==> config.mk <==
export PLATFORM = ihp-sg13g2
export DESIGN_NAME = if_fetch_stage
export DESIGN_NICKNAME = d
export VERILOG_FILES = /design/src/rtl/if_fetch_stage_pkg.sv /design/src/rtl/if_fetch_stage_fifo.sv /design/src/rtl/if_fetch_stage.sv
export SDC_FILE = /design/constraint.sdc
export NUM_CORES = 1
export LEC_CHECK = 0
export BUFFER_PORTS_ARGS = -buffer_cell sg13g2_buf_2
export CAP_MARGIN = 20
export CORE_UTILIZATION = 45
export DETAILED_ROUTE_END_ITERATION = 12
export PLACE_DENSITY_LB_ADDON = 0.25
export REMOVE_ABC_BUFFERS = 1
export SLEW_MARGIN = 40
export SYNTH_ARGS = -nofsm -noshare
export SYNTH_HDL_FRONTEND = slang
export SYNTH_SLANG_ARGS = --single-unit
==> constraint.sdc <==
create_clock -name clk_i -period 1.84 [get_ports clk_i]
set_input_delay 0.368 -clock clk_i [delete_from_list [all_inputs] [get_ports clk_i]]
set_output_delay 0.368 -clock clk_i [all_outputs]
set_load 0.005 [all_outputs]
==> src/rtl/if_fetch_stage_pkg.sv <==
// Shared definitions for the instruction-fetch front end.
//   PC_W / INSTR_W : address and instruction widths
//   NOP_INSTR      : value shown on the instruction bus when nothing is valid
//   PC_STEP        : byte increment between sequential fetches
//   fq_entry_t     : one fetch-queue entry {instr, pc}
package if_fetch_stage_pkg;
  localparam int PC_W    = 32;
  localparam int INSTR_W = 32;
  localparam logic [INSTR_W-1:0] NOP_INSTR = 32'h0000_0000;
  localparam logic [PC_W-1:0]    PC_STEP   = 32'd4;

  typedef struct packed {
    logic [INSTR_W-1:0] instr;
    logic [PC_W-1:0]    pc;
  } fq_entry_t;
endpackage

==> src/rtl/if_fetch_stage_fifo.sv <==
// fetch_fifo: small circular queue holding fetched {instr, pc} entries.
//   clk_i, rst_i   : clock, synchronous active-high reset (empties queue)
//   flush_i        : synchronous flush, wins over push/pop
//   push_i/push_data_i : write tail
//   pop_i          : advance head (caller guarantees non-empty)
//   head_o         : entry at head (meaningful only when count_o != 0)
//   count_o        : number of stored entries
module fetch_fifo #(
  parameter int DEPTH = 2,
  parameter int WIDTH = 64,
  localparam int PW = (DEPTH > 1) ? $clog2(DEPTH) : 1,
  localparam int CW = $clog2(DEPTH + 1)
) (
  input  logic             clk_i,
  input  logic             rst_i,
  input  logic             flush_i,
  input  logic             push_i,
  input  logic [WIDTH-1:0] push_data_i,
  input  logic             pop_i,
  output logic [WIDTH-1:0] head_o,
  output logic [CW-1:0]    count_o
);
  logic [WIDTH-1:0] mem_q [DEPTH];
  logic [WIDTH-1:0] mem_d [DEPTH];
  logic [PW-1:0]    rd_q, rd_d, wr_q, wr_d;
  logic [CW-1:0]    count_q, count_d;

  // Pointer increment that wraps at DEPTH, so non-power-of-two depths work.
  function automatic logic [PW-1:0] nxt(input logic [PW-1:0] p);
    return (p == PW'(DEPTH - 1)) ? '0 : p + PW'(1);
  endfunction

  always_comb begin
    for (int i = 0; i < DEPTH; i++) mem_d[i] = mem_q[i];
    rd_d    = rd_q;
    wr_d    = wr_q;
    count_d = count_q;
    if (flush_i) begin
      rd_d    = '0;
      wr_d    = '0;
      count_d = '0;
    end else begin
      // Push and pop together when full is safe: the slot being written is
      // the one whose contents leave this cycle.
      if (push_i) begin
        mem_d[wr_q] = push_data_i;
        wr_d        = nxt(wr_q);
      end
      if (pop_i) rd_d = nxt(rd_q);
      count_d = count_q + CW'(push_i) - CW'(pop_i);
    end
  end

  always_ff @(posedge clk_i) begin
    if (rst_i) begin
      rd_q    <= '0;
      wr_q    <= '0;
      count_q <= '0;
    end else begin
      rd_q    <= rd_d;
      wr_q    <= wr_d;
      count_q <= count_d;
    end
  end

  // Storage needs no reset; occupancy is tracked by count_q.
  always_ff @(posedge clk_i) begin
    for (int i = 0; i < DEPTH; i++) mem_q[i] <= mem_d[i];
  end

  assign head_o  = mem_q[rd_q];
  assign count_o = count_q;
endmodule

==> src/rtl/if_fetch_stage.sv <==
// if_fetch_stage: PC owner and fetch front end ahead of ID.
//   clk_i, rst_i           : clock, synchronous active-high reset
//   redirect_i/redirect_pc_i : taken branch/jump/jr; flushes and refetches
//   imem_req_o/imem_addr_o : fetch request to 1-cycle synchronous imem
//   imem_instr_i           : instruction, valid the cycle after the request
//   ifid_valid_o/ready_i   : handshake to ID
//   ifid_instr_o/pc_o/pc4_o: head instruction, its PC, and PC+4
module if_fetch_stage
  import if_fetch_stage_pkg::*;
#(
  parameter logic [PC_W-1:0] RESET_PC = 32'h0000_0000,
  parameter int              FQ_DEPTH = 2
) (
  input  logic               clk_i,
  input  logic               rst_i,
  input  logic               redirect_i,
  input  logic [PC_W-1:0]    redirect_pc_i,
  output logic               imem_req_o,
  output logic [PC_W-1:0]    imem_addr_o,
  input  logic [INSTR_W-1:0] imem_instr_i,
  output logic               ifid_valid_o,
  input  logic               ifid_ready_i,
  output logic [INSTR_W-1:0] ifid_instr_o,
  output logic [PC_W-1:0]    ifid_pc_o,
  output logic [PC_W-1:0]    ifid_pc4_o
);
  localparam int CW = $clog2(FQ_DEPTH + 1);
  localparam int OW = CW + 1;

  logic [PC_W-1:0] pc_q, pc_d, tag_q, tag_d;
  logic            inflight_q, inflight_d;
  logic [CW-1:0]   fq_count;
  logic [OW-1:0]   occ;
  logic            fq_valid, pop, req, push;
  fq_entry_t       push_entry, head_entry;

  assign fq_valid = (fq_count != '0);
  assign pop      = fq_valid & ifid_ready_i;

  // Credits: stored entries plus the response still on its way, less the
  // entry leaving now, must leave room for the response to this request.
  assign occ = OW'(fq_count) + OW'(inflight_q) - OW'(pop);
  assign req = !rst_i && !redirect_i && (occ < OW'(FQ_DEPTH));

  always_comb begin
    pc_d       = pc_q;
    tag_d      = tag_q;
    inflight_d = 1'b0;
    if (redirect_i) begin
      pc_d = {redirect_pc_i[PC_W-1:2], 2'b00};
    end else if (req) begin
      pc_d       = pc_q + PC_STEP;
      inflight_d = 1'b1;
      tag_d      = pc_q;
    end
  end

  always_ff @(posedge clk_i) begin
    if (rst_i) begin
      pc_q       <= RESET_PC;
      tag_q      <= '0;
      inflight_q <= 1'b0;
    end else begin
      pc_q       <= pc_d;
      tag_q      <= tag_d;
      inflight_q <= inflight_d;
    end
  end

  // A response landing in a redirect cycle belongs to the squashed path.
  assign push             = inflight_q & !redirect_i;
  assign push_entry.instr = imem_instr_i;
  assign push_entry.pc    = tag_q;

  fetch_fifo #(.DEPTH(FQ_DEPTH), .WIDTH($bits(fq_entry_t))) u_fq (
    .clk_i       (clk_i),
    .rst_i       (rst_i),
    .flush_i     (redirect_i),
    .push_i      (push),
    .push_data_i (push_entry),
    .pop_i       (pop),
    .head_o      (head_entry),
    .count_o     (fq_count)
  );

  assign imem_req_o   = req;
  assign imem_addr_o  = pc_q;
  assign ifid_valid_o = fq_valid;
  // Data buses read as zero when nothing is valid (incl. right after reset).
  assign ifid_instr_o = fq_valid ? head_entry.instr : NOP_INSTR;
  assign ifid_pc_o    = fq_valid ? head_entry.pc : '0;
  assign ifid_pc4_o   = fq_valid ? head_entry.pc + PC_STEP : '0;
endmodule
---- Word-level counts from Yosys, hierarchy flattened ----
Memories as Yosys holds them, arrays and structs flattened. A register that Yosys moved wholly into a read port is not among the register bits.
Cells that the tools add are included.
word-level totals
  bits in registers ....................... 69
  bits in writable memories ............... 128
  output and inout bits ................... 130
  logic and storage cells ................. 47
  memories kept ........................... 1
cells by class
  add/subtract/negate cells ............... 8
  magnitude comparators ................... 3
  muxes and demuxes ....................... 15
  bitwise operators ....................... 4
  reductions and logical operators ........ 9
memories
  name        words  bits a word  read ports  clocked after memory_dff  wr ports  line                       source
  u_fq.mem_q  2      64           3           1                         2         if_fetch_stage_fifo.sv:23  logic [WIDTH-1:0] mem_q [DEPTH];
operators with widths
  operator                                                  number
  two-way mux 128 bit                                       2
  two-way mux 32 bit                                        5
  bitwise mux 128 bit                                       1
  adder 32 x 3 -> 32 bit, second input constant             2
  demux 64 bit (select 1 bit)                               1
  two-way mux 64 bit                                        1
  two-way mux 1 bit                                         5
  nonzero test 2 bit                                        2
  adder 2 x 1 -> 3 bit                                      1
  logical AND 1 bit                                         3
  < comparator 3 x 2 -> 1 bit, second input constant        1
  subtractor 3 x 1 -> 3 bit                                 1
  adder 1 bit, second input constant                        2
  adder 2 x 1 -> 2 bit                                      1
  bitwise AND 1 bit                                         2
  greater-or-equal comparator 2 bit, second input constant  1
  logical NOT 1 bit                                         2
  < comparator 2 x 1 -> 1 bit, second input constant        1
  NOT 1 -> 2 bit                                            1
  AND reduction 2 bit                                       1
  OR reduction 2 bit                                        1
  subtractor 2 x 1 -> 2 bit                                 1
  NOT 1 bit                                                 1

---- Longest topological paths before layout ----
Gate-level depths: netlist of run 1.
  depth after elaboration ................. 8
  gate-level depth with buffers ........... 10
  depth with buffers taken out ............ 7

---- By module ----
A second synthesis of run 1 with hierarchy kept.
second synthesis, totals
  cells, all modules ...................... 946
  area total of the unflattened synthesis .. 18,633.9 um^2
modules (own cells, without submodules)
  module          instances  cells each  area an instance (um^2)  seq. area each (um^2)
  fetch_fifo      1          366         10,784.8                 6,515.5
  if_fetch_stage  1          580         7,849.1                  2,988.3

---- Worst setup path before layout of run 1 ----
Ideal clock, no wire load.
  kind .................................... flip-flop to output port
  start point ............................. reg with a tool-made name
  end point ............................... out ifid_pc4_o[31]
  data arrival time ....................... 1.285 ns
  required time ........................... 1.472 ns
  slack ................................... 0.187 ns
  stages on the path, launching flop included .. 9
  path buffers ............................ 2
  path through ............................ dfrbpq_1 > buf_16 > buf_16 > nand2b_2 > o21ai_1 > nand4_1 > nor4_2 > xnor2_1 > and2_1
RTL lines
  what           line                  source
  end, declared  if_fetch_stage.sv:25  output logic [PC_W-1:0] ifid_pc4_o

==> flow_summary_export.csv, run 1 <==
group,metric,value,unit
run_status,status,"finished with violations",
run_status,violations,"fanout limit, setup timing",
cells_and_area,final_cells,1518,
place,dpl_worst_slack,-46.50,ps
drt,route.detailed.drc,0,
place,placedCellCount,1439,
place,numPortBuffers,189,
critical_path,endpoint,"ifid_pc4_o[13]",
cells_and_area,layout-drive-gt1-share,21.41,%
critical_path,r2r_slack,240,ps
floorplanning,die_x,234.9,um
drt,wl,35570,um
critical_path,rr_worst_depth,7,
clock_tree,clk_path_buf_depth,3,
place,hpwlAfterDp,27660,um
synthesis,synth_seq_cells,190,
critical_path,cp_data_required_time,1470,ps
synthesis,syn_area_per_cell,17.70,um^2
clock_tree,clk_latency,370,ps
grt,overflow,0,
critical_path,path_buf_inv,5,
timing,setup_violations,22,
pwr,pwr_density_cell,453.0,mW/mm^2
worst_hold_path,hold_path.class,"in2reg",
timing,finalCriticalPeriod,2144,ps
drt,wl_per_cell,23.43,um
drt,routed_via_density,5.284,
timing,hold_violations,0,
synthesis,netlist-cell-type-count,33,
drt,first_pass_iters,4,
grt,grt_start_max_net_pins,17,
timing,rsz0062_at_grt,"yes",
cells_and_area,fillers,2054,
critical_path,rr_startpoint,"imem_addr_o[11]",
timing,relSlewSlack,88.71,%
place,gp_congestion,0.5217,
critical_path,critPathKind,"reg2out",
floorplanning,placementRows,52,
critical_path,critPathCaptureType,"output port",
synthesis,synthCells,1016,
critical_path,crit_family,"buffers and inverters",
timing,drv_fanout,1,
critical_path,cp-start-kind,"flip-flop",
clock_tree,clock-root-buffer,"buf_8",
critical_path,path_common_cell,"buf_8",
timing,tightest_slew,283.2,ps
cells_and_area,num-nets-final,1586,
cells_and_area,area_growth,31.21,%
pwr,leakagePower,1119,nW
critical_path,cpPeakStageDelay,190,ps
run,cap_viol_max_count,0,
cells_and_area,mostFrequentLayoutCells,"buf_2, tiehi, dfrbpq_1, nand2_1, mux2_1",
drt,wl_metal3,15750,um
cells_and_area,layout_commonest_cell,"buf_2",
pwr,irDropWorstVdd,10.45,mV
drt,wl_metal2,18830,um
floorplanning,die_h,234.9,um
clock_tree,cts_htree_levels,5,
grt,grt_pass1_wl,55730,um
clock_tree,cts_tree,"done",
synthesis,netlist_area,0.01798,mm^2
clock_tree,numCtsBuffers,49,
grt,antenna_found_initial,0,
critical_path,slowest_stage,"dfrbpq_2",
synthesis,synth_top_area_share,51.77,%
timing,skew,6.874,ps
grt,track_usage,8.484,%
drt,via_count,8021,
clock_tree,clock-sinks,190,
synthesis,yosysWarnings,1,
synthesis,yosysTopAreaCell,"dfrbpq_1",
critical_path,cp.depth,11,
floorplanning,tap_cells,0,
floorplanning,initial_core_util,45.92,%
critical_path,arrival,1780,ps
synthesis,seq_area_frac_synth,51.77,%
floorplanning,die-area,0.05517,mm^2
timing,fmax,466.3,MHz
floorplanning,coreArea,0.03915,mm^2
critical_path,crit_chain,"buf_8, mux2_1, and2_2, nand4_1, buf_4, buf_4, buf_8, or3_1, a21oi_1, a21o_1, buf_8",
drt,drt_iter0_drc,397,
drt,metal4_length,984,um
timing,timing.final.crit_share,116.5,%
timing,drv_slew,0,
synthesis,ys_top_cells_by_area,"dfrbpq_1, mux2_1, nand2_1",
grt,grt_pass1_vias,8518,
critical_path,r2r-end,"imem_addr_o[29]",
clock_tree,path_clk_slew,30,ps
critical_path,critPathMaxFanout,8,
drt,ant_nets,0,
timing,setup_slack,-304.4,ps
floorplanning,ioPinCount,198,
cells_and_area,num_antenna_cells,0,
==> repair_timing <==
action,in CTS,in global routing
setup buffers,22,14
setup endpoints to repair,46,51
resized for setup,46,40
hold buffers,0,0
pin swaps,14,14
==> area by class of cell <==
cell class | instances | area [um^2] | area share (%)
inverter | 13 | 70.76 | 0.3000
timing repair buffer | 342 | 3242 | 13.74
tie | 196 | 1422 | 6.030
clock inverter | 2 | 10.89 | 0.04615
clock buffer | 49 | 1504 | 6.376
sequential | 190 | 9310 | 39.46
multi-input combinational | 726 | 8031 | 34.04
==> routing by layer <==
metal	up-vias	track usage (%)	share of wire [%]
Metal2	3497	20.78	53
Metal1	4401	-	-
Metal4	2	0.2288	2.8
Metal5	-	0	0.011
Metal3	121	13.64	44
==> sequential cells by signal, summed over array words and instances, names as in the netlist, named ones only <==
register,cells
inflight_q,1
u_fq.rd_q,1
u_fq.mem_q,124
imem_addr_o,30
u_fq.count_o,2
tag_q,30
u_fq.wr_q,1
==> kinds of logic after synthesis <==
group | share of synthesized area [%]
other | 0.08074
AOI/OAI and AO/OA | 7.518
buffers and inverters | 4.340
muxes | 13.83
DFF | 51.77
and+or+nand+nor | 18.91
xor gates and xnor gates | 3.552
==> synthesized netlist by cell type <==
| cell type | count |
|---|---|
| dfrbpq_1 | 190 |
| nand2_1 | 150 |
| mux2_1 | 137 |
| a21oi_1 | 110 |
| buf_1 | 77 |
| nor2_1 | 52 |
| nand2b_1 | 48 |
| and2_1 | 35 |
| nand3_1 | 33 |
| o21ai_1 | 28 |
| nand4_1 | 26 |
| xnor2_1 | 26 |
| nor3_1 | 18 |
| xor2_1 | 18 |
| inv_1 | 13 |
| nor2b_1 | 12 |
| and3_1 | 7 |
| nor4_1 | 6 |
| a21o_1 | 5 |
| buf_2 | 5 |
| nand3b_1 | 4 |
| a22oi_1 | 2 |
| buf_16 | 2 |
| nor4_2 | 2 |
| or3_1 | 2 |
| a221oi_1 | 1 |
| and4_1 | 1 |
| buf_4 | 1 |
| nand2b_2 | 1 |
| or2_1 | 1 |
| or4_1 | 1 |
| tiehi | 1 |
| tielo | 1 |
==> power by group <==
part           switching [W]  internal, W  total (W)
combinational       0.000298     0.000347   0.000645
clock                0.00125      0.00258    0.00384
sequential          0.000153      0.00605    0.00621
total                0.00170      0.00898     0.0107
==> worst min-delay path by stage <==
stage	from	to	slack, ps	cells past startpoint
floorplan	tag_q[12]	u_fq.mem_q[0][12]	270	2
global route	redirect_pc_i[18]	imem_addr_o[18]	150	3
global placement	tag_q[17]	u_fq.mem_q[0][17]	300	2
detailed placement	tag_q[17]	u_fq.mem_q[0][17]	300	2
finish	redirect_pc_i[13]	imem_addr_o[13]	180	3
CTS	redirect_pc_i[22]	imem_addr_o[22]	150	3
==> worst reg2reg max path: cells and delay by family, from the launching register on <==
family	cells	stage delay, ps
buf+inv	1	170
flops	1	250
simple gates	4	850
xor+xnor	1	120
compound gates	1	80
==> metrics by stage <==
stage	utilization, %	TNS, ps	power (W)	hold WS (ps)	area, um^2
6_report	60.25	-5151	0.01069	177.2	23590
3_3_place_gp	54.72	-132.1	0.006862	295.9	21420
4_1_cts	59.54	-5791	0.01076	149.0	23310
2_1_floorplan	-	-294720	0.006643	272.2	18680
3_5_place_dp	54.72	-119.6	0.006885	299.1	21420
5_1_grt	60.25	-9169	0.01106	148.2	23590
No activity file was read; power rests on OpenSTA's default activity.
==> inputs of run 2 (changes only) <==
ABC_AREA = 1   (was not set)
PLACE_DENSITY_LB_ADDON = 0.3   (was 0.25)
==> run 2 against run 1 <==
Against the previous run:
- area after synthesis shrank 4.1%
- the run still ends with fanout limit, setup timing unresolved
- critical path type unchanged
- first-iteration DRC count grew 43%
- critical endpoint is now ifid_pc4_o[29]
- clock-buffer cell count stayed put
- sequential cell count stayed put
- largest power group unchanged
- synthesized cell count is 17% higher
==> flow_summary_export.csv, run 2 <==
group,metric,value,unit
pwr,p_clk_share,35.1,%
clock_tree,clk_path_buf_depth,3,
floorplanning,initial_core_util,45.76,%
pwr,irDropWorstVdd,7.728,mV
clock_tree,cts_htree_levels,5,
synthesis,synthCells,1184,
cells_and_area,fin_util,63.85,%
synthesis,synth_seq_cells,190,
synthesis,synth_top_area_share,54.01,%
synthesis,syn_area_per_cell,14.56,um^2
drt,ant_nets,0,
pwr,leakagePower,984.0,nW
drt,wl_per_cell,20.50,um
timing,worst_hold_slack,192.3,ps
drt,route.detailed.drc,0,
synthesis,ys_top_cells_by_area,"dfrbpq_1, o21ai_1, nand2_1",
critical_path,critPathKind,"reg2out",
clock_tree,path_clk_slew,30,ps
timing,skew,5.410,ps
place,numPortBuffers,189,
floorplanning,die_h,230.7,um
timing,tightest_slew,328.2,ps
timing,setup_violations,44,
timing,drv_fanout,1,
drt,via_count,9296,
timing,setup_slack,-1464,ps
cells_and_area,largest_reg_flops,124,
drt,first_pass_iters,5,
cells_and_area,num-nets-final,1889,
grt,grt_pass1_vias,9742,
place,gp_congestion,0.5234,
synthesis,synth.most_common_cell,"o21ai_1",
grt,track_usage,9.365,%
critical_path,critPathCaptureType,"output port",
critical_path,cp-start-kind,"flip-flop",
drt,drt_iter0_drc,567,
timing,rsz0062_at_grt,"yes",
floorplanning,die-area,0.05322,mm^2
clock_tree,clk_latency,370,ps
critical_path,r2r-end,"imem_addr_o[28]",
floorplanning,placementRows,51,
timing,drv_slew,0,
critical_path,cp_data_required_time,1470,ps
drt,routed_via_density,5.105,
synthesis,yosysTopAreaCell,"dfrbpq_1",
worst_hold_path,holdPathEnd,"u_fq.mem_q[0][54]",
grt,overflow,0,
timing,timing.final.crit_share,179.6,%
floorplanning,die_x,230.7,um
synthesis,yosysWarnings,1,
grt,antenna_found_initial,0,
synthesis,seq_area_frac_synth,54.01,%
place,dpl_worst_slack,-946.1,ps
clock_tree,clock-root-buffer,"buf_8",
synthesis,netlist-cell-type-count,27,
cells_and_area,area_growth,39.53,%
cells_and_area,mostFrequentLayoutCells,"buf_2, buf_1, o21ai_1, tiehi, dfrbpq_1",
floorplanning,ioPinCount,198,
cells_and_area,regMostFlops,"u_fq.mem_q",
grt,grt_pass1_wl,60620,um
pwr,p_sw,0.001901,W
pwr,seq_power_share,56.9,%
worst_hold_path,hold_path.class,"in2reg",
timing,hold_violations,0,
run,cap_viol_max_count,0,
floorplanning,tap_cells,0,
critical_path,rr_worst_depth,15,
timing,fmax,302.7,MHz
clock_tree,numCtsBuffers,49,
pwr,combPwrFrac,8.0,%
timing,setup_tns,-26600,ps
run_status,status,"finished with violations",
critical_path,r2r_slack,-330,ps
cells_and_area,layout_commonest_cell,"buf_2",
cells_and_area,num_antenna_cells,0,
place,hpwlAfterDp,29250,um
worst_hold_path,min-delay-start,"imem_instr_i[22]",
critical_path,rr_startpoint,"imem_addr_o[4]",
timing,finalCriticalPeriod,3304,ps
pwr,pwr_density_cell,456.0,mW/mm^2
pwr,p_int,0.009064,W
synthesis,synth_ff_type,"dfrbpq_1",
synthesis,synth_commonest_cells,"o21ai_1, nand2_1, dfrbpq_1, inv_1, a21oi_1",
floorplanning,coreArea,0.03766,mm^2
run_status,violations,"fanout limit, setup timing",
clock_tree,cts_hold_buf,0,
grt,grt_start_max_net_pins,17,
pwr,total_power,0.01097,W
worst_hold_path,whs_path_depth,3,
synthesis,netlist_area,0.01723,mm^2
critical_path,critPathMaxFanout,7,
clock_tree,cts_tree,"done",
timing,relSlewSlack,86.91,%
pwr,p_sw_share,17.33,%
drt,wl,37330,um
clock_tree,clock-sinks,190,
critical_path,arrival,2940,ps
cells_and_area,layout-drive-gt1-share,21.03,%
-- run 2: cell types whose count changed in the layout (fill, tap and decap cells not counted), moves of 17 or more --
cell      before  now
xor2_1        18    1
and2_1        34    3
xnor2_1       26    3
a22oi_1        2   29
nand2b_1      48   11
inv_1         15  178
nand2_1      147  186
o21ai_1       28  207
nand4_1       26    7
mux2_1       137    1
buf_1         96  216
-- run 2: cell type report --
| cell class | count | area, um^2 |
|---|---|---|
| Clock buffer | 49 | 1504 |
| Clock inverter | 2 | 10.89 |
| Fill cell | 2016 | 13620 |
| Inverter | 186 | 1034 |
| Multi-Input combinational cell | 726 | 6530 |
| Sequential cell | 190 | 9313 |
| Tie cell | 196 | 1422 |
| Timing Repair Buffer | 472 | 4231 |
-- run 2: power groups by stage --
stage               clock (W)  combinational [W]  sequential (W)
floorplan                   0           0.000447         0.00625
global placement            0           0.000775         0.00627
detailed placement          0           0.000800         0.00628
CTS                   0.00391           0.000856         0.00624
global route          0.00409           0.000996         0.00626
finish                0.00385           0.000879         0.00624
-- run 2: timing repair --
action / CTS / global route
setup endpoints to repair: 70 / 81
gates resized for setup: 65 / 75
setup buffers: 80 / 28
pin swaps: 28 / 28
-- run 2: logic make-up (layout without fill, tap and decap cells) --
group / Yosys count / in the layout / synth area share [%]
and+or+nand+nor: 364 / 364 / 16.99
AOI/OAI and AO/OA: 357 / 357 / 19.13
muxes: 1 / 1 / 0.1053
DFF: 190 / 190 / 54.01
buffers and inverters: 266 / 709 / 9.339
xor gates and xnor gates: 4 / 4 / 0.3369
other: 2 / 196 / 0.08423
-- run 2: worst max-delay path by stage --
stage	to	cells past startpoint
global route	ifid_pc4_o[31]	24
detailed placement	ifid_pc4_o[30]	24
finish	ifid_pc4_o[29]	23
CTS	ifid_pc4_o[30]	23
global placement	ifid_pc4_o[28]	23
floorplan	imem_addr_o[31]	10
-- run 2: worst max-delay path: stages, from the launching register on --
cell and delay [ps]:
dfrbpq_2 230, buf_1 110, nand2_2 50, o21ai_1 80, nand2_2 90, buf_1 90
nor2_2 80, nand2_2 80, nor2_2 60, nand3_1 120, nor2_2 100, nand2_2 60
nor2_2 60, nand3_1 150, nor2_2 110, nand2_2 70, nor2_2 80, nand3_1 120
nor3_2 120, nand4_1 190, nor3_2 170, buf_1 120, mux2_1 150, buf_2 80
-- run 2: metrics by stage --
step / cells / cell area [um^2]
floorplan: 1298 / 18050
global placement: 1734 / 21650
detailed placement: 1734 / 21650
CTS: 1856 / 23980
global route: 1821 / 24050
finish: 1821 / 24050
-- run 2: metal layers --
metal,share of wire (%),global-route usage (%),routed length (um),up-vias
Metal1,-,-,-,5056
Metal2,56,24.21,20820,4070
Metal3,42,13.95,15690,170
Metal4,2.2,0.4633,823,0
Metal5,0,0,0,-
